`src/rtl/decode_pkg.sv`:
```
// decode_pkg: opcode values, ALU op encodings and the decoded control bundle
package decode_pkg;
  localparam logic [2:0] OP_ADD  = 3'd0;
  localparam logic [2:0] OP_ADDI = 3'd1;
  localparam logic [2:0] OP_SW   = 3'd2;
  localparam logic [2:0] OP_LW   = 3'd3;
  localparam logic [2:0] OP_SLL  = 3'd4;
  localparam logic [2:0] OP_SRL  = 3'd5;
  localparam logic [2:0] OP_SUB  = 3'd6;
  localparam logic [2:0] OP_NOP  = 3'd7;
  localparam logic [1:0] ALU_ADD = 2'b00;
  localparam logic [1:0] ALU_SUB = 2'b01;
  localparam logic [1:0] ALU_SLL = 2'b10;
  localparam logic [1:0] ALU_SRL = 2'b11;
  typedef struct packed {
    logic       reg_write;
    logic       alu_src;
    logic       mem_write;
    logic       mem_read;
    logic       mem_to_reg;
    logic [1:0] alu_op;
    logic       illegal;
  } ctrl_t;
endpackage

```
`src/rtl/decode_ctrl.sv`:
```
// decode_ctrl: combinational opcode to control bundle and source-register use mask
module decode_ctrl
  import decode_pkg::*;
#(
  parameter int OP_W = 3
) (
  input  logic [OP_W-1:0] op,
  output ctrl_t           ctrl,
  output logic            uses_rs1,
  output logic            uses_rs2
);
  logic [31:0] opx;
  logic [2:0]  c;
  logic        ill;
  // widen first so the "above 7" test stays meaningful for any OP_W
  assign opx = 32'(op);
  assign ill = (opx >> 3) != 32'd0;
  assign c   = opx[2:0];
  always_comb begin
    ctrl            = '0;
    ctrl.illegal    = ill;
    ctrl.reg_write  = !ill && (c == OP_ADD || c == OP_ADDI || c == OP_LW ||
                               c == OP_SLL || c == OP_SRL || c == OP_SUB);
    ctrl.alu_src    = !ill && (c == OP_ADDI || c == OP_LW || c == OP_SW);
    ctrl.mem_write  = !ill && c == OP_SW;
    ctrl.mem_read   = !ill && c == OP_LW;
    ctrl.mem_to_reg = !ill && c == OP_LW;
    ctrl.alu_op     = ill ? ALU_ADD :
                      c == OP_SUB ? ALU_SUB :
                      c == OP_SLL ? ALU_SLL :
                      c == OP_SRL ? ALU_SRL : ALU_ADD;
    uses_rs1        = !ill && c != OP_NOP;
    uses_rs2        = !ill && (c == OP_ADD || c == OP_SUB || c == OP_SLL ||
                               c == OP_SRL || c == OP_SW);
  end
endmodule

```
`src/rtl/decode_stage.sv`:
```
// decode_stage: ID stage with IF/EX handshakes, load-use bubble, flush and ID/EX register.
// Define DECODE_STALL_CNT_EN to add the saturating stall_count output.
module decode_stage
  import decode_pkg::*;
#(
  parameter  int OP_W   = 3,
  parameter  int RA_W   = 5,
  parameter  int IMM_W  = 12,
  parameter  int DATA_W = 32,
  localparam int INST_W = OP_W + 2 * RA_W + IMM_W
) (
  input  logic              clk,
  input  logic              rst_n,
  input  logic              flush,
  input  logic              if_valid,
  output logic              if_ready,
  input  logic [INST_W-1:0] if_inst,
  output logic              ex_valid,
  input  logic              ex_ready,
  output logic              ex_reg_write,
  output logic              ex_alu_src,
  output logic              ex_mem_write,
  output logic              ex_mem_read,
  output logic              ex_mem_to_reg,
  output logic [1:0]        ex_alu_op,
  output logic [RA_W-1:0]   ex_rd,
  output logic [RA_W-1:0]   ex_rs1,
  output logic [RA_W-1:0]   ex_rs2,
  output logic [DATA_W-1:0] ex_imm,
  output logic              ex_illegal,
  output logic              hazard_stall
`ifdef DECODE_STALL_CNT_EN
  ,
  output logic [31:0]       stall_count
`endif
);
  logic [OP_W-1:0]  op;
  logic [RA_W-1:0]  rd, rs1, rs2;
  logic [IMM_W-1:0] imm;
  ctrl_t            ctrl, ctrl_w, ex_ctrl;
  logic             uses_rs1, uses_rs2, load, take;
  assign {op, rd, rs1, imm} = if_inst;
  decode_ctrl #(.OP_W(OP_W)) u_ctrl (
    .op      (op),
    .ctrl    (ctrl),
    .uses_rs1(uses_rs1),
    .uses_rs2(uses_rs2)
  );
  // stores carry their data register in the rd field
  assign rs2 = ctrl.mem_write ? rd : imm[RA_W-1:0];
  always_comb begin
    ctrl_w           = ctrl;
    ctrl_w.reg_write = ctrl.reg_write && rd != '0;
  end
  assign load         = !ex_valid || ex_ready;
  assign hazard_stall = if_valid && ex_valid && ex_mem_read && ex_rd != '0 &&
                        ((uses_rs1 && rs1 == ex_rd) || (uses_rs2 && rs2 == ex_rd));
  assign if_ready     = load && (!hazard_stall || flush);
  assign take         = if_valid && !hazard_stall;
  always_ff @(posedge clk or negedge rst_n) begin
    if (!rst_n) begin
      ex_valid <= 1'b0;
      ex_ctrl  <= '0;
      ex_rd    <= '0;
      ex_rs1   <= '0;
      ex_rs2   <= '0;
      ex_imm   <= '0;
    end else if (flush) begin
      ex_valid <= 1'b0;
    end else if (load) begin
      ex_valid <= take;
      if (take) begin
        ex_ctrl <= ctrl_w;
        ex_rd   <= rd;
        ex_rs1  <= rs1;
        ex_rs2  <= rs2;
        ex_imm  <= DATA_W'($signed(imm));
      end
    end
  end
  assign ex_reg_write  = ex_ctrl.reg_write;
  assign ex_alu_src    = ex_ctrl.alu_src;
  assign ex_mem_write  = ex_ctrl.mem_write;
  assign ex_mem_read   = ex_ctrl.mem_read;
  assign ex_mem_to_reg = ex_ctrl.mem_to_reg;
  assign ex_alu_op     = ex_ctrl.alu_op;
  assign ex_illegal    = ex_ctrl.illegal;
`ifdef DECODE_STALL_CNT_EN
  always_ff @(posedge clk or negedge rst_n) begin
    if (!rst_n) stall_count <= '0;
    else if (hazard_stall && load && !flush && stall_count != '1) stall_count <= stall_count + 32'd1;
  end
`endif
endmodule

```
`config.mk`:
```
export PLATFORM = ihp-sg13g2
export DESIGN_NAME = decode_stage
export DESIGN_NICKNAME = d
export VERILOG_FILES = /design/src/rtl/decode_pkg.sv /design/src/rtl/decode_ctrl.sv /design/src/rtl/decode_stage.sv
export SDC_FILE = /design/constraint.sdc
export NUM_CORES = 1
export LEC_CHECK = 0
export ABC_AREA = 1
export BUFFER_PORTS_ARGS = -buffer_cell sg13g2_buf_1
export CELL_PAD_IN_SITES_DETAIL_PLACEMENT = 1
export CELL_PAD_IN_SITES_GLOBAL_PLACEMENT = 1
export CORE_MARGIN = 35
export CORE_UTILIZATION = 33
export CTS_CLUSTER_DIAMETER = 100
export DETAILED_ROUTE_END_ITERATION = 10
export GPL_TIMING_DRIVEN = 0
export PLACE_DENSITY = 0.73
export SYNTH_ARGS = -nofsm -noshare
export SYNTH_HDL_FRONTEND = slang
export SYNTH_SLANG_ARGS = --single-unit
```
`constraint.sdc`:
```
create_clock -name clk -period 1.2 [get_ports clk]
set_clock_uncertainty 0.05 [all_clocks]
set_input_delay 0.12 -clock clk [delete_from_list [all_inputs] [get_ports clk]]
set_output_delay 0.12 -clock clk [all_outputs]
set_load 0.05 [all_outputs]
```
`ihp-sg13g2_excerpts/config.mk`:
```
# Excerpt of ihp-sg13g2/config.mk
# The design's config.mk overrides what is set with ?=.
export DONT_USE_CELLS += \
sg13g2_lgcp_1 \
sg13g2_sighold \
sg13g2_slgcp_1 \
sg13g2_dfrbp_2
export CORE_MARGIN ?= 17.5
export PLACE_DENSITY ?= 0.65
export MIN_ROUTING_LAYER    ?= Metal2
export MAX_ROUTING_LAYER    ?= Metal5
```
`ihp-sg13g2_excerpts/tech.lef`:
```
# Excerpt of ihp-sg13g2/lef/sg13g2_tech.lef
LAYER Metal2
  TYPE ROUTING ;
  DIRECTION VERTICAL ;
  PITCH 0.48 ;
  WIDTH 0.20 ;
END Metal2
LAYER Metal3
  TYPE ROUTING ;
  DIRECTION HORIZONTAL ;
  PITCH 0.42 ;
  WIDTH 0.20 ;
END Metal3
LAYER Metal4
  TYPE ROUTING ;
  DIRECTION VERTICAL ;
  PITCH 0.48 ;
  WIDTH 0.20 ;
END Metal4
LAYER Metal5
  TYPE ROUTING ;
  DIRECTION HORIZONTAL ;
  PITCH 0.42 ;
  WIDTH 0.20 ;
END Metal5
# Excerpt of ihp-sg13g2/lef/sg13g2_stdcell.lef
SITE CoreSite
  CLASS CORE ;
  SIZE 0.48 BY 3.78 ;
END CoreSite
```
`ihp-sg13g2_excerpts/setRC.tcl`:
```
# Excerpt of ihp-sg13g2/setRC.tcl
# Resistance in kohm and capacitance in pF, per um of wire. Final timing uses extracted values instead.
set_layer_rc -layer Metal2 -resistance 2.53519E-03 -capacitance 1.69121E-04
set_layer_rc -layer Metal3 -resistance 1.54329E-03 -capacitance 1.82832E-04
set_layer_rc -layer Metal4 -resistance 6.31424E-04 -capacitance 1.66454E-04
set_layer_rc -layer Metal5 -resistance 6.84051E-04 -capacitance 8.57431E-05
set_wire_rc -signal -resistance 2.07259E-03 -capacitance 1.73072E-04
set_wire_rc -clock -resistance 2.48603E-03 -capacitance 1.44812E-04
```
`ihp-sg13g2_excerpts/cells.lib`:
```
/* An excerpt, not the whole library; the values are those that the flow read. It holds, for a
   selection of cell families, the type with the most instances after synthesis of the first run. It
   also covers part of the worst setup path after layout of the first run. Some of that path's arcs
   have their delay table, with only the index points near the path's slews and loads. Further
   tables are examples, with their first few index points only. Everything else is left out. */
/* ihp-sg13g2/lib/sg13g2_stdcell_typ_1p20V_25C.lib */
library (sg13g2_stdcell_typ_1p20V_25C) {
  delay_model : table_lookup;
  capacitive_load_unit (1,pf);
  leakage_power_unit : "1pW";
  time_unit : "1ns";
  voltage_unit : "1V";
  nom_temperature : 25;
  nom_voltage : 1.2;
  operating_conditions (sg13g2_stdcell_typ_1p20V_25C) {
    process : 1;
    temperature : 25;
    voltage : 1.2;
  }
  lu_table_template (TIMING_DELAY_7x7ds1) {
    variable_1 : input_net_transition;
    variable_2 : total_output_net_capacitance;
  }
  power_lut_template (passive_POWER_7x1ds1) {
    variable_1 : input_transition_time;
  }
  cell (sg13g2_buf_1) {
    area : 7.2576;
    cell_leakage_power : 110.317;
    pin (X) {
      direction : "output";
      function : "A";
    }
    pin (A) {
      direction : "input";
      capacitance : 0.00226339;
    }
  }
  cell (sg13g2_buf_8) {
    area : 23.5872;
    pin (X) {
      direction : "output";
      function : "A";
      timing () {
        related_pin : "A";
        timing_sense : positive_unate;
        timing_type : combinational;
        cell_fall (TIMING_DELAY_7x7ds1) {
          index_1 ("0.0186, 0.0966, 0.174");
          index_2 ("0.001, 0.1872, 0.312");
          values ( \
            "0.0630408, 0.128584, 0.164302", \
            "0.100198, 0.166951, 0.202729", \
            "0.124937, 0.193854, 0.229647" \
          );
        }
      }
    }
    pin (A) {
      direction : "input";
      capacitance : 0.00856578;
    }
  }
  cell (sg13g2_dfrbpq_1) {
    area : 48.9888;
    cell_leakage_power : 510.516;
    pin (Q) {
      direction : "output";
      function : "IQ";
    }
    pin (CLK) {
      direction : "input";
      capacitance : 0.00276968;
      internal_power () {
        rise_power (passive_POWER_7x1ds1) {
          index_1 ("0.0186, 0.0966, 0.174");
          values ( \
            "0.0110468, 0.0106605, 0.0106869" \
          );
        }
      }
    }
    pin (D) {
      direction : "input";
      capacitance : 0.00141962;
    }
    pin (RESET_B) {
      direction : "input";
      capacitance : 0.00508666;
    }
    ff (IQ,IQN) {
      clear : "RESET_B'";
      clocked_on : "CLK";
      next_state : "D";
    }
  }
  cell (sg13g2_inv_1) {
    area : 5.4432;
    cell_leakage_power : 63.0032;
    pin (Y) {
      direction : "output";
      function : "!(A)";
    }
    pin (A) {
      direction : "input";
      capacitance : 0.00286745;
    }
  }
  cell (sg13g2_inv_8) {
    area : 18.144;
    pin (Y) {
      direction : "output";
      function : "!(A)";
      timing () {
        related_pin : "A";
        timing_sense : negative_unate;
        timing_type : combinational;
        cell_fall (TIMING_DELAY_7x7ds1) {
          index_1 ("0.0186, 0.0966, 0.174");
          index_2 ("0.001, 0.1872, 0.312");
          values ( \
            "0.0159371, 0.0723144, 0.107146", \
            "0.0310848, 0.117886, 0.155919", \
            "0.0387197, 0.151832, 0.196554" \
          );
        }
      }
    }
    pin (A) {
      direction : "input";
      capacitance : 0.0224507;
    }
  }
  cell (sg13g2_nand2_1) {
    area : 7.2576;
    cell_leakage_power : 81.2456;
    pin (Y) {
      direction : "output";
      function : "!(A*B)";
    }
    pin (A) {
      direction : "input";
      capacitance : 0.00288593;
    }
    pin (B) {
      direction : "input";
      capacitance : 0.00297812;
    }
  }
  cell (sg13g2_nand2_2) {
    area : 10.8864;
    pin (Y) {
      direction : "output";
      function : "!(A*B)";
      timing () {
        related_pin : "B";
        timing_sense : negative_unate;
        timing_type : combinational;
        cell_rise (TIMING_DELAY_7x7ds1) {
          index_1 ("0.0186, 0.0966");
          index_2 ("0.001, 0.0468");
          values ( \
            "0.0246127, 0.0903247", \
            "0.0487727, 0.133504" \
          );
        }
      }
    }
    pin (A) {
      direction : "input";
      capacitance : 0.00559162;
    }
    pin (B) {
      direction : "input";
      capacitance : 0.00571313;
    }
  }
  cell (sg13g2_nor2_1) {
    area : 7.2576;
    cell_leakage_power : 82.9235;
    pin (Y) {
      direction : "output";
      function : "!(A+B)";
    }
    pin (A) {
      direction : "input";
      capacitance : 0.00304068;
    }
    pin (B) {
      direction : "input";
      capacitance : 0.00291906;
    }
  }
  cell (sg13g2_nor2_2) {
    area : 10.8864;
    pin (Y) {
      direction : "output";
      function : "!(A+B)";
      timing () {
        related_pin : "A";
        timing_sense : negative_unate;
        timing_type : combinational;
        cell_rise (TIMING_DELAY_7x7ds1) {
          index_1 ("0.0186, 0.0966");
          index_2 ("0.001, 0.0234");
          values ( \
            "0.0393946, 0.106203", \
            "0.0627281, 0.136898" \
          );
        }
      }
    }
    pin (A) {
      direction : "input";
      capacitance : 0.00580332;
    }
    pin (B) {
      direction : "input";
      capacitance : 0.00560432;
    }
  }
}
```
## Yosys cells after proc, flatten, opt, wreduce, memory -nomap -nowiden

Cells that the tools add are included.

- Bits in registers: 34
- Bits in latches: 0
- Memory bits (writable): 0
- Memory bits (read-only): 0
- Input bits: 30
- Output and inout bits: 58
- Word-level logic and storage cells: 56
- Memories: 0

- $add $sub $neg: 0
- $mul: 0
- Divide/modulo/power cells: 0
- Magnitude comparators: 0
- Equal/unequal tests: 9
- Shifts and indexed selects: 0
- Mux-type cells: 6
- Bitwise logic cells: 1
- Reductions and logical operators: 30

Operator list:

| kind | count |
|---|---|
| logical OR 1 bit | 14 |
| equality test 5 bit | 2 |
| nonzero test 5 bit | 2 |
| equality test 3 bit, second input constant | 3 |
| logical AND 1 bit | 9 |
| equality test 3 x 2 -> 1 bit, second input constant | 2 |
| 2-to-1 mux 2 bit | 3 |
| 2-to-1 mux 5 bit | 1 |
| equality test 3 x 1 -> 1 bit, second input constant | 1 |
| zero test 3 bit | 1 |
| != test 3 bit, second input constant | 1 |
| AND reduction 3 bit | 1 |
| zero test 1 bit | 2 |
| 2-to-1 mux 1 bit | 2 |
| nonzero test 2 bit | 1 |
| NOT 1 bit | 1 |

## Depth between registers and ports, before layout

Gate-level depths: netlist of the first run.

- Word-level depth: 12
- Gate-level depth with buffers: 15
- Depth with buffers taken out: 14

## Cells and area by module

Synthesis of the first run repeated with hierarchy kept, for this count alone.

- Cell total of the unflattened synthesis: 259
- Area, all modules: 3813.9 sq um

Modules (own cells, without submodules):

| module | times used | cells each | area an instance (sq um) |
|---|---|---|---|
| decode_stage | 1 | 241 | 3657.8 |
| decode_ctrl | 1 | 18 | 156.0 |

## Least setup slack after synthesis of the first run

No wires, ideal clock.

- Path type: flip-flop to output port
- Start: register ex_rd[0]
- End: output if_ready
- Data arrival time: 1415 ps
- Required time: 1030 ps
- Setup slack: -385 ps
- Stages on the path, launching flop included: 9
- Buffers on the path: 0
- Cells stage by stage: dfrbpq_1 xnor2_1 nand2_1 nor3_1 nand3_1 nand2_1 nand2_2 inv_1 a21oi_1

- Longest elaborated chain between the ends: 7
- Elaborated cells between the ends (all ways): 11
- Those cells by class: eq/ne (2); reduce/logical (9)

Ends and longest elaborated chain:

| element | RTL line | text |
|---|---|---|
| start, declared | decode_stage.sv:26 | `output logic [RA_W-1:0] ex_rd,` |
| start signal, assigned | decode_stage.sv:74 | `ex_rd <= rd;` |
| equality test 5 bit | decode_stage.sv:57 | `((uses_rs1 && rs1 == ex_rd) \|\| (uses_rs2 && rs2 == ex_rd));` |
| logical AND 1 bit | decode_stage.sv:57 |  |
| logical OR 1 bit | decode_stage.sv:57 |  |
| logical AND 1 bit (*) | decode_stage.sv:56 | `assign hazard_stall = if_valid && ex_valid && ex_mem_read && ex_rd != '0 &&` |
| net hazard_stall | decode_stage.sv:31 | `output logic hazard_stall` |
| zero test 1 bit (*) | decode_stage.sv:58 | `assign if_ready = load && (!hazard_stall \|\| flush);` |
| logical OR 1 bit (*) | decode_stage.sv:58 |  |
| logical AND 1 bit (*) | decode_stage.sv:58 |  |
| end, declared | decode_stage.sv:16 | `output logic if_ready,` |

The timed path passes the listed nets; every way through them passes the cells marked *.

## Worst setup path in the final report of the first run

- Start: input if_inst[23]
- End: register ex_imm[11] (netlist name)

- Longest elaborated chain between the ends: 11
- Elaborated cells between the ends (all ways): 19
- Those cells by class: eq/ne (6); mux (1); reduce/logical (12)

Ends and longest elaborated chain:

| element | RTL line | text |
|---|---|---|
| start, declared | decode_stage.sv:17 | `input logic [INST_W-1:0] if_inst,` |
| branches (longest 6 deep; another with 2-to-1 mux 5 bit) | n/a |  |
| logical OR 1 bit (*) | decode_stage.sv:57 |  |
| logical AND 1 bit (*) | decode_stage.sv:56 |  |
| zero test 1 bit (*) | decode_stage.sv:59 | `assign take = if_valid && !hazard_stall;` |
| logical AND 1 bit (*) | decode_stage.sv:59 |  |
| AND reduction 3 bit (no line) (*) | n/a |  |

Mark *: on every way between the ends.
A chain may end at the register's enable or synchronous reset.

## The excerpt's cells in the synthesized netlist of the first run

Cells by type:

| library cell | count | area of all instances (sq um) |
|---|---|---|
| nand2_1 | 52 | 377.4 |
| nand2_2 | 40 | 435.5 |
| dfrbpq_1 | 34 | 1665.6 |
| buf_1 | 29 | 210.5 |
| inv_1 | 13 | 70.8 |
| nor2_1 | 9 | 65.3 |
| buf_8 | 3 | 70.8 |
| nor2_2 | 1 | 10.9 |
| types not in the excerpt (13) | 66 | 644.1 |
| total | 247 | 3550.8 |

## Worst setup path after layout of the first run, arc by arc

Extracted parasitics: loads include the wires, and delays are computed at the effective capacitance, not at the whole load.

- Path type: input port to flip-flop
- Arrival at the input port: 0.1200 ns

Arc by arc:

| library cell | timing arc | edge in and out | wire delay to the input (ns) | input slew (ns) | load (pF) | cell delay (ns) | arrival at the output (ns) |
|---|---|---|---|---|---|---|---|
| buf_16 | A->X | rise->rise | 0.0003 | 0.0007 | 0.0326 | 0.0535 | 0.1738 |
| inv_8 | A->Y | rise->fall | 0.0005 | 0.0210 | 0.0146 | 0.0206 | 0.1949 |
| nor2_2 | A->Y | fall->rise | 0.0001 | 0.0123 | 0.0118 | 0.0693 | 0.2642 |
| nand2_2 | A->Y | rise->fall | 0.0001 | 0.0659 | 0.0262 | 0.1024 | 0.3667 |
| buf_1 | A->X | fall->fall | 0.0002 | 0.0932 | 0.0115 | 0.1104 | 0.4773 |
| nand2_2 | B->Y | fall->rise | 0.0001 | 0.0456 | 0.0092 | 0.0459 | 0.5234 |
| nand2_2 | A->Y | rise->fall | 0.0001 | 0.0360 | 0.0100 | 0.0531 | 0.5765 |
| nand2_1 | A->Y | fall->rise | 0.0001 | 0.0432 | 0.0064 | 0.0463 | 0.6229 |
| nand2_1 | A->Y | rise->fall | 0.0001 | 0.0410 | 0.0047 | 0.0531 | 0.6761 |
| nor2_1 | B->Y | fall->rise | 0.0000 | 0.0415 | 0.0059 | 0.0718 | 0.7479 |
| nand3_1 | B->Y | rise->fall | 0.0001 | 0.0680 | 0.0068 | 0.1065 | 0.8545 |
| nand2_2 | A->Y | fall->rise | 0.0000 | 0.0832 | 0.0148 | 0.0616 | 0.9161 |
| nand2_2 | A->Y | rise->fall | 0.0003 | 0.0524 | 0.0310 | 0.1083 | 1.0248 |
| buf_4 | A->X | fall->fall | 0.0003 | 0.1092 | 0.0147 | 0.1136 | 1.1387 |
| buf_2 | A->X | fall->fall | 0.0002 | 0.0289 | 0.0140 | 0.0832 | 1.2221 |
| buf_8 | A->X | fall->fall | 0.0001 | 0.0336 | 0.0207 | 0.0771 | 1.2992 |
| buf_8 | A->X | fall->fall | 0.0004 | 0.0235 | 0.0353 | 0.0772 | 1.3769 |
| nand3_1 | A->Y | fall->rise | 0.0002 | 0.0280 | 0.0071 | 0.0464 | 1.4234 |
| nand2_1 | B->Y | rise->fall | 0.0001 | 0.0647 | 0.0050 | 0.0674 | 1.4910 |

- Data arrival time: 1.4910 ns
- Required time: 1.2607 ns
- Setup slack: -0.2303 ns

==> results by group, run 1 <==
Outcome
  – Status: complete, but fails checks
  – Failing checks: setup timing

Floorplan
  – Die area: 30,200 um2
  – Die H: 174 um
  – Top Ports: 88
  – Core ar.: 10,200 um2
  – Die W: 174 um
  – Starting Density: 34.8%
  – Tapcells: 0
  – Site Rows: 26

Detailed routing
  – Routed wl Metal3: 4780 um
  – DRC viols: 0
  – Wirelength per Cell: 30.3 um
  – WL Metal4: 160 um
  – Total number of vias: 2,134
  – Via/cell ratio: 5.20
  – DRT antenna net count: 0
  – Final WL: 12,400 um
  – DRT iter0 DRCs: 92
  – First-pass DRT Iterations: 4
  – Max Used Layer: Metal5
  – Metal2 wire length: 7440 um

Layout
  – Most flop-heavy register: ex_imm
  – Filler cell count: 745
  – Area growth, synth to finish: 52.1%
  – Ant diodes: 0
  – Ratio of cells with drive above 1 in the final layout: 32.2%
  – Max reg flops: 12
  – Fin nets: 435

Logic synthesis
  – Yosys reg bits: 34
  – Synth area leaders: dfrbpq_1, nand2_2, nand3_1
  – Number of synthesis warnings: 1
  – Yosys cell types: 21
  – Yosys top cell by area: dfrbpq_1
  – Mapped Cells: 247
  – Mapped Avg Cell Area: 14.4 um2
  – Commonest cells in the synthesized netlist: nand2_1, nand3_1, nand2_2
  – Register area share after synthesis: 46.9%
  – Top FF cell, synth: dfrbpq_1
  – Share of the synthesized area in the top cell type: 46.9%
  – Netlist Area Pre-Place: 3550 um2
  – Synth Net Count: 277
  – Most common cell in the netlist: nand2_1

Timing
  – RSZ-0062 raised after global routing: yes
  – Final hold vios: 0
  – Max-slew violation count: 0
  – Max-fanout violation count: 0
  – Final setup fails: 36
  – Worst setup margin: -230 ps
  – FMAX: 699 MHz
  – Worst-margin pin slew: 260 ps
  – Fin crit share: 119%
  – Rel. slew slack: 89.6%
  – Min Tclk post-route: 1430 ps

Critical path
  – Critical path type: in2reg
  – Largest fanout on the critical path: 8
  – Critical path launch point type: input pin
  – Crit path required time: 1260 ps
  – Worst Path Arrival: 1490 ps
  – Worst setup EP type: register
  – Critical Path Slowest Stage Cell: buf_1
  – Buffers and inverters on the worst path: 7
  – Cells along the critical path: buf_16, inv_8, nor2_2, nand2_2, buf_1, nand2_2, nand2_2, nand2_1, nand2_1, nor2_1, nand3_1, nand2_2, nand2_2, buf_4, buf_2, buf_8, buf_8, nand3_1, nand2_1
  – Crit-path most repeated cell: nand2_2
  – Cell family with most CP delay: simple AND/OR/NAND/NOR gates
  – Max incr delay on CP: 110 ps

Clocking
  – Reg clk slew, reported paths: 50 ps
  – CTS tree: done
  – Worst-Skew Late Latency: 230 ps
  – H-tree Lvls: 3
  – Root Driver: buf_4
  – Deepest clock path buffer count: 2
  – Clock Sinks: 34
  – CTS buffer count: 9

GRT
  – Pin count of the biggest net entering global routing: 9
  – GR Overflow Total: 0
  – First-pass GRT wire length: 17,700 um
  – Total Routing Usage GR: 5.38%
  – Vias in the first global route: 2,304
  – Initial antenna violation count: 0

Min path
  – HP Class: in2reg

Placed design
  – IO buf count: 86
  – Dpl ws: -779 ps
  – RePlAce Congestion: 0.524
  – Detailed Place HPWL: 9220 um

Power
  – Power Density: 662 nW/um2
  – VDD IR max: 0.00709 V
  – Power Total: 3.58 mW
  – Static leakage: 294 nW

Run
  – Max-cap violations: 0
cell usage in the layout (no fill, tap or decap), drive strengths merged:
cell         instances
nor2                10
dfrbpq              34
buf                186
nand2b               2
a21oi                2
and3                 1
o21ai                2
dlygate4sd3          3
nor3                 5
a221oi               1
nand3               44
nand2               92
inv                 20
xnor2                4
xor2                 2
tielo                1
nor2b                1
worst paths after layout:
check                             from          to  slack (ps)  depth (start not counted)
min                         if_inst[9]   ex_imm[9]          30                          3
min in group asynchronous        rst_n    ex_valid         260                          2
max                        if_inst[23]  ex_imm[11]        -230                         19
min reg2reg                  ex_rs2[2]   ex_rs2[2]         230                          2
max reg2reg                   ex_rd[0]  ex_imm[11]        -190                         12
max in group asynchronous        rst_n    ex_rd[4]         520                          3
per-layer routing:
layer	up-vias	GRT usage (%)
Metal1	1111	-
Metal2	990	14.7
Metal3	29	7.59
Metal4	4	0
Metal5	-	0
power breakdown:
| part | internal [mW] | switching (mW) |
|---|---|---|
| sequential | 1.73 | 0.0831 |
| clock | 0.299 | 0.298 |
| combinational | 0.365 | 0.797 |
cells by family (layout without fill, tap and decap cells):
group,Yosys count,in the layout,synth area share [%]
AOI/OAI and AO/OA,5,5,1.43
DFF,34,34,46.9
buffers and inverters,46,209,10.1
other,1,1,0.204
and+or+nand+nor,155,155,38.9
xor gates and xnor gates,6,6,2.45
area by class of cell:
type,instances,area (um2),share of cell area (%)
buffer,31,290,5.37
clock buffer,10,138,2.55
clock inverter,6,32.7,0.605
inverter,14,99.8,1.85
multi-input combinational,166,1630,30.1
sequential,34,1670,31.0
tie,1,7.26,0.134
timing repair buffer,148,1530,28.4
timing repair:
action                     in CTS  in global routing
hold buffers                    1                  2
pin swaps                      11                  3
gates cloned                    0                  0
hold endpoints to repair        1                  2
setup buffers                  34                 11
resized for setup              57                 36
setup endpoints to repair      36                 51
through the flow:
step	hold slack [ps]	cells	setup TNS [ps]	cell area (um2)	utilization [%]
final	28.5	410	-7700	5400	53.0
after global routing	6.75	410	-9690	5400	53.0
after CTS	5.45	400	-4100	5170	50.8
after detailed placement	229	351	-23720	4340	42.6
after global placement	223	333	-18010	4210	41.3
after floorplan	151	247	-1350	3580	-
worst register-to-register path: stages (launching register included):
cell and delay [ps]:
dfrbpq_2 210, xnor2_1 100, nand2_1 80, nor3_2 90, nand3_1 100, nand2_2 70, nand2_2 110, buf_4 110
buf_2 80, buf_8 80, buf_8 80, nand3_1 50, nand2_1 70
Power figures use the tool's default switching activity.
==> inputs of run 2 (changes only) <==
Settings changed: CORE_ASPECT_RATIO set to 0.6, GPL_TIMING_DRIVEN 0 to unset, TNS_END_PERCENT set to 5.
==> run 2 against run 1 <==
Net effect:
- the run still ends with setup timing unresolved
- wire length fell by 4.2%
- flip-flop and latch count stayed put
- sequential share of layout area up 2.8 points
- clock power about the same
- worst hold slack worse by 21 ps
- global-route usage shrank 0.20 points
- die area rose by 1.6%
- via count fell by 6.6%
- first-iteration DRC count grew 13%
==> results by group, run 2 (synthesis gave the netlist of run 1 again) <==
Timing
  – Final hold vios: 0 (unchanged)
  – Worst-margin pin slew: 258 ps (was 260 ps)
  – FMAX: 731 MHz (was 699 MHz)
  – RSZ-0062 raised after global routing: yes (unchanged)
  – Final setup fails: 36 (unchanged)
  – Fin crit share: 114% (was 119%)
  – TNS Setup: -3790 ps (was -7700 ps)
  – Min Tclk post-route: 1370 ps (was 1430 ps)
  – Max-fanout violation count: 0 (unchanged)
  – Max-slew violation count: 0 (unchanged)
  – Rel. slew slack: 89.7% (was 89.6%)
  – Worst setup margin: -169 ps (was -230 ps)

Critical path
  – Critical Path Slowest Stage Cell: buf_8 (was buf_1)
  – Crit path required time: 1030 ps (was 1260 ps)
  – Worst setup EP type: primary output (was register)
  – Buffers and inverters on the worst path: 5 (was 7)
  – Critical path type: in2out (was in2reg)
  – Cells along the critical path: buf_2, nor2_2, nand2_2, buf_8, nand2_2, nand2_2, xnor2_1, nor2_1, nand3_1, nand2_1, nand2_2, buf_8, inv_8, a21oi_2, buf_8 (was buf_16, inv_8, nor2_2, nand2_2, buf_1, nand2_2, nand2_2, nand2_1, nand2_1, nor2_1, nand3_1, nand2_2, nand2_2, buf_4, buf_2, buf_8, buf_8, nand3_1, nand2_1)
  – Crit-path most repeated cell: nand2_2 (unchanged)
  – Critical path launch point type: input pin (unchanged)
  – Largest fanout on the critical path: 6 (was 8)
  – Worst Path Arrival: 1200 ps (was 1490 ps)
  – Max incr delay on CP: 100 ps (was 110 ps)
  – Cell family with most CP delay: simple AND/OR/NAND/NOR gates (unchanged)

Floorplan
  – Core ar.: 10,100 um2 (was 10,200 um2)
  – Die W: 204 um (was 174 um)
  – Site Rows: 20 (was 26)
  – Tapcells: 0 (unchanged)
  – Die area: 30,700 um2 (was 30,200 um2)
  – Die H: 150 um (was 174 um)
  – Starting Density: 35.2% (was 34.8%)
  – Top Ports: 88 (unchanged)

Clocking
  – H-tree Lvls: 3 (unchanged)
  – Clock Sinks: 34 (unchanged)
  – Root Driver: buf_4 (unchanged)
  – Worst-Skew Late Latency: 230 ps (about the same)
  – Deepest clock path buffer count: 2 (unchanged)
  – Reg clk slew, reported paths: 40 ps (was 50 ps)
  – CTS tree: done (unchanged)
  – CTS buffer count: 9 (unchanged)

Placed design
  – Detailed Place HPWL: 9850 um (was 9220 um)
  – IO buf count: 86 (unchanged)
  – Dpl ws: -352 ps (was -779 ps)
  – Dpl cells: 358 (was 351)
  – RePlAce Congestion: 0.540 (was 0.524)

Detailed routing
  – First-pass DRT Iterations: 4 (unchanged)
  – Wirelength per Cell: 30.1 um (was 30.3 um)
  – Total number of vias: 1,993 (was 2,134)
  – DRC viols: 0 (unchanged)
  – DRT antenna net count: 0 (unchanged)
  – Final WL: 11,900 um (was 12,400 um)
  – Via/cell ratio: 5.06 (was 5.20)
  – DRT iter0 DRCs: 104 (was 92)

Power
  – Sw power: 1.13 mW (was 1.18 mW)
  – Power Total: 3.45 mW (was 3.58 mW)
  – Combinational Power Share: 30.1% (was 32.5%)
  – Sequential power share: 52.5% (was 50.8%)
  – Static leakage: 307 nW (was 294 nW)
  – Clk network pwr share: 17.3% (was 16.7%)
  – Int Pwr: 2.32 mW (was 2.40 mW)
  – Sw Share: 32.8% (was 32.9%)
  – Power Density: 697 nW/um2 (was 662 nW/um2)
  – VDD IR max: 0.00674 V (was 0.00709 V)

GRT
  – Metal3 GRT Util: 8.77% (was 7.59%)
  – First-pass GRT wire length: 17,100 um (was 17,700 um)
  – Pin count of the biggest net entering global routing: 9 (unchanged)
  – GR Overflow Total: 0 (unchanged)
  – Metal2 global-route usage: 12.4% (was 14.7%)
  – Vias in the first global route: 2,222 (was 2,304)
  – Initial antenna violation count: 0 (unchanged)
  – Metal4 GRT Util: 0% (unchanged)
  – Total Routing Usage GR: 5.18% (was 5.38%)
  – Busiest grt layer: Metal2 (unchanged)

Layout
  – Most common cell after layout, fill and taps aside: buf_1 (unchanged)
  – Ant diodes: 0 (unchanged)
  – Ratio of cells with drive above 1 in the final layout: 23.1% (was 32.2%)
  – Final Util: 49.1% (was 53.0%)
  – Non-filler cells, final: 394 (was 410)
  – Area growth, synth to finish: 39.4% (was 52.1%)
  – Max reg flops: 12 (unchanged)
  – Most flop-heavy register: ex_imm (unchanged)
  – Fin nets: 419 (was 435)
  – Commonest non-fill, non-tap cells in the layout: buf_1, nand2_1, nand3_1 (was buf_1, nand2_2, nand3_1)

Outcome
  – Failing checks: setup timing (unchanged)
  – Status: complete, but fails checks (unchanged)

Min path
  – HP Class: in2reg (unchanged)

Run
  – Max-cap violations: 0 (unchanged)
## run 2: cell count changes in the layout (fill, tap and decap cells not counted), sizes merged
cell / previous run / this run
dlygate4sd3: 3 / 2
buf: 186 / 171
## run 2: final timing paths
check                                   from            to  slack [ps]  depth (start not counted)
worst max-delay path             if_inst[22]      if_ready        -170                         15
worst min-delay path              if_inst[5]     ex_imm[5]           8                          3
worst max register to register      ex_rd[2]      ex_rd[0]        -120                         12
worst min register to register  ex_alu_op[0]  ex_alu_op[0]         240                          2
max in group asynchronous              rst_n     ex_imm[4]         620                          2
min in group asynchronous              rst_n    ex_imm[10]         180                          1
## run 2: cell type report
| class | instances | area (um2) |
|---|---|---|
| flip-flops and latches | 34 | 1670 |
| fillers | 756 | 5140 |
| multi-input cells | 166 | 1540 |
| clock buffers | 10 | 138 |
| tie cells | 1 | 7.26 |
| repair buffers | 163 | 1460 |
| inverters | 14 | 92.5 |
| clock inverters | 6 | 32.7 |
## run 2: per-stage QoR
| step | hold WS [ps] | area, um2 |
|---|---|---|
| finish | 7.77 | 4950 |
| global route | 1.03 | 4950 |
| CTS | 2.78 | 4930 |
| detailed placement | 229 | 4480 |
| global placement | 223 | 4480 |
| floorplan | 151 | 3570 |
## run 2: what timing repair did
action	CTS	global route
pin swaps	5	4
setup endpoints to repair	35	36
setup buffers	17	2
hold buffers	2	0
gates cloned	0	0
hold endpoints to repair	2	0
gates resized for setup	13	5
## run 2: tightest hold or removal path, delay by kind of cell
kind,cells,cell delay [ps]
buffers and inverters,1,50
and+or+nand+nor,2,80
## run 2: power groups by stage
stage / Sequential (mW) / Combinational, mW / Clock, mW
after global placement: 1.83 / 0.996 / 0
after global routing: 1.83 / 1.12 / 0.659
after floorplan: 2.10 / 0.427 / 0
final: 1.81 / 1.04 / 0.599
after CTS: 1.82 / 1.06 / 0.611
after detailed placement: 1.83 / 1.02 / 0
## run 2: layer usage
| metal | wire, um | part of all wire (%) | vias up |
|---|---|---|---|
| Metal1 | - | - | 1084 |
| Metal2 | 6450 | 54 | 898 |
| Metal3 | 5380 | 45 | 11 |
| Metal4 | 50 | 0.42 | 0 |
| Metal5 | 0 | 0 | - |
==> inputs of run 3 (changes only) <==
Settings changed: CELL_PAD_IN_SITES_DETAIL_PLACEMENT 1 to 2, CELL_PAD_IN_SITES_GLOBAL_PLACEMENT 1 to 2, CORE_UTILIZATION 33 to 27, PLACE_DENSITY 0.73 to 0.75.
==> run 3 against run 2 <==
Net effect:
- largest cell class unchanged
- worst setup slack worse by 71 ps
- wire length rose by 3.6%
- non-clock buffer count down 10
- register-to-register slack barely moved
- final cell count decreased by 2.5%
- final area is 2.3% higher
- utilization fell by 7.9 points
- sequential share of layout area down 0.75 points
- the flow still finishes with violations (setup timing)
- combinational power about the same
- critical path depth unchanged
==> results by group, run 3 (synthesis gave the netlist of run 1 again) <==
Outcome
  – Status: complete, but fails checks (unchanged)
  – Failing checks: setup timing (unchanged)

Timing
  – Final hold vios: 0 (unchanged)
  – TNS Setup: -7530 ps (was -3790 ps)
  – Fin crit share: 120% (was 114%)
  – Worst-margin pin slew: 253 ps (was 258 ps)
  – Rel. slew slack: 89.9% (was 89.7%)
  – Min Tclk post-route: 1440 ps (was 1370 ps)
  – Max-fanout violation count: 0 (unchanged)
  – Final hold slack: 66.7 ps (was 7.77 ps)
  – Final setup fails: 36 (unchanged)
  – FMAX: 695 MHz (was 731 MHz)
  – Max-slew violation count: 0 (unchanged)
  – Worst setup margin: -240 ps (was -169 ps)
  – RSZ-0062 raised after global routing: yes (unchanged)

Placed design
  – RePlAce Congestion: 0.514 (was 0.540)
  – Detailed Place HPWL: 10,500 um (was 9850 um)
  – Dpl cells: 359 (was 358)
  – IO buf count: 86 (unchanged)

Layout
  – Ratio of cells with drive above 1 in the final layout: 28.4% (was 23.1%)
  – Area growth, synth to finish: 42.6% (was 39.4%)
  – Most common cell after layout, fill and taps aside: buf_1 (unchanged)
  – Ant diodes: 0 (unchanged)
  – Fin nets: 409 (was 419)
  – Commonest non-fill, non-tap cells in the layout: buf_1, nand2_2, nand3_1 (was buf_1, nand2_1, nand3_1)
  – Max reg flops: 12 (unchanged)
  – Final Util: 41.2% (was 49.1%)
  – Non-filler cells, final: 384 (was 394)
  – Filler cell count: 850 (was 756)
  – Most flop-heavy register: ex_imm (unchanged)

Run
  – Max-cap violations: 0 (unchanged)

Critical path
  – Worst R2R Path Depth: 11 (was 12)
  – Critical path launch point type: input pin (unchanged)
  – Worst Setup SP: if_inst[23] (was if_inst[22])
  – Critical Path Slowest Stage Cell: nand2_2 (was buf_8)
  – Crit-path most repeated cell: nand2_2 (unchanged)
  – Worst setup EP type: primary output (unchanged)
  – Crit path required time: 1030 ps (about the same)
  – Worst Path Arrival: 1270 ps (was 1200 ps)
  – R2R Setup Slk: -130 ps (was -120 ps)
  – Worst reg2reg startpoint: ex_rd[2] (unchanged)
  – Cells along the critical path: buf_16, inv_8, nor2_2, nand2_2, nand2_2, nand2_2, xnor2_1, nor2_1, nand3_1, nand2_1, nand2_2, buf_8, inv_8, a21oi_2, buf_8 (was buf_2, nor2_2, nand2_2, buf_8, nand2_2, nand2_2, xnor2_1, nor2_1, nand3_1, nand2_1, nand2_2, buf_8, inv_8, a21oi_2, buf_8)
  – Cell family with most CP delay: simple AND/OR/NAND/NOR gates (unchanged)
  – Max incr delay on CP: 150 ps (was 100 ps)
  – Largest fanout on the critical path: 6 (unchanged)
  – Critical path depth: 15 (unchanged)
  – R2r endpoint: ex_rs2[2] (was ex_rd[0])
  – Critical path type: in2out (unchanged)
  – Buffers and inverters on the worst path: 5 (unchanged)

Floorplan
  – Tapcells: 0 (unchanged)
  – Core ar.: 12,300 um2 (was 10,100 um2)
  – Top Ports: 88 (unchanged)
  – Die W: 218 um (was 204 um)
  – Site Rows: 22 (was 20)
  – Die H: 159 um (was 150 um)
  – Die area: 34,600 um2 (was 30,700 um2)
  – Starting Density: 28.9% (was 35.2%)

Clocking
  – Reg clk slew, reported paths: 30 ps (was 40 ps)
  – Deepest clock path buffer count: 2 (unchanged)
  – CTS buffer count: 9 (unchanged)
  – Post-cts hold buffer count: 0 (was 2)
  – CTS tree: done (unchanged)
  – Clock Sinks: 34 (unchanged)
  – Root Driver: buf_8 (was buf_4)
  – Worst-Skew Late Latency: 170 ps (was 230 ps)
  – H-tree Lvls: 3 (unchanged)

Detailed routing
  – DRT iter0 DRCs: 39 (was 104)
  – Final WL: 12,300 um (was 11,900 um)
  – DRC viols: 0 (unchanged)
  – Wirelength per Cell: 32.1 um (was 30.1 um)
  – First-pass DRT Iterations: 4 (unchanged)
  – Total number of vias: 1,975 (was 1,993)
  – Via/cell ratio: 5.14 (was 5.06)
  – DRT antenna net count: 0 (unchanged)

Power
  – Static leakage: 475 nW (was 307 nW)
  – Power Total: 3.80 mW (was 3.45 mW)
  – VDD IR max: 0.0123 V (was 0.00674 V)
  – Power Density: 750 nW/um2 (was 697 nW/um2)

GRT
  – Vias in the first global route: 2,325 (was 2,222)
  – Pin count of the biggest net entering global routing: 9 (unchanged)
  – Total Routing Usage GR: 4.68% (was 5.18%)
  – Initial antenna violation count: 0 (unchanged)
  – First-pass GRT wire length: 17,900 um (was 17,100 um)
  – GR Overflow Total: 0 (unchanged)

Min path
  – HP Class: in2reg (unchanged)
  – Worst Hold End: ex_imm[11] (was ex_imm[5])
  – Beginning of the worst hold path: if_inst[11] (was if_inst[5])
  – Cells on Worst Hold Path: 3 (unchanged)
run 3: cell count changes in the layout (fill, tap and decap cells not counted), moves of 2 or more:
| cell | previous run | this run |
|---|---|---|
| nand2_2 | 42 | 60 |
| buf_1 | 135 | 125 |
| dlygate4sd3_1 | 2 | 0 |
| buf_4 | 11 | 5 |
| buf_2 | 11 | 9 |
| buf_8 | 14 | 23 |
| nand2_1 | 50 | 32 |
run 3: per-stage QoR:
| stage | setup WS, ps | cell area, um2 |
|---|---|---|
| floorplan | -63.9 | 3570 |
| global placement | -275 | 4480 |
| detailed placement | -342 | 4480 |
| CTS | -224 | 4870 |
| global route | -331 | 5060 |
| finish | -240 | 5060 |
run 3: how the worst max path moves through the flow:
stage,endpoint,slack [ps]
6_report,if_ready,-240
2_1_floorplan,ex_imm[11],-60
5_1_grt,if_ready,-330
3_3_place_gp,ex_rs2[2],-270
4_1_cts,if_ready,-220
3_5_place_dp,ex_rs2[2],-340
run 3: tightest hold or removal path, delay by kind of cell:
kind                   cells  cell delay (ps)
AND/OR/NAND/NOR            2               80
buffers and inverters      1               50
run 3: where the power goes:
group,switching [mW],total [mW],internal [mW]
Clock,0.350,0.925,0.574
Sequential,0.0815,1.82,1.74
Combinational,0.761,1.05,0.292
run 3: final cells by class:
cell class / instances / area [um2] / share of cell area (%)
clock buffers: 10 / 220 / 4.34
clock inverters: 6 / 32.7 / 0.645
inverters: 14 / 103 / 2.04
multi-input cells: 166 / 1600 / 31.5
flip-flops and latches: 34 / 1670 / 33.1
tie cells: 1 / 7.26 / 0.143
repair buffers: 153 / 1430 / 28.2
run 3: repair_timing:
item / CTS / global route
resized for setup: 14 / 33
setup endpoints to repair: 36 / 36
cloned: 0 / 0
setup buffers: 5 / 4
pin swaps: 6 / 6
run 3: layer usage:
layer   vias up  share of wire (%)  routed length [um]  GRT usage [%]
Metal1     1057                  -                   -              -
Metal2      912                 52                6360           10.1
Metal3        4                 48                5930           8.74
Metal4        2               0.11                  14              0
Metal5        -              0.032                   4              0
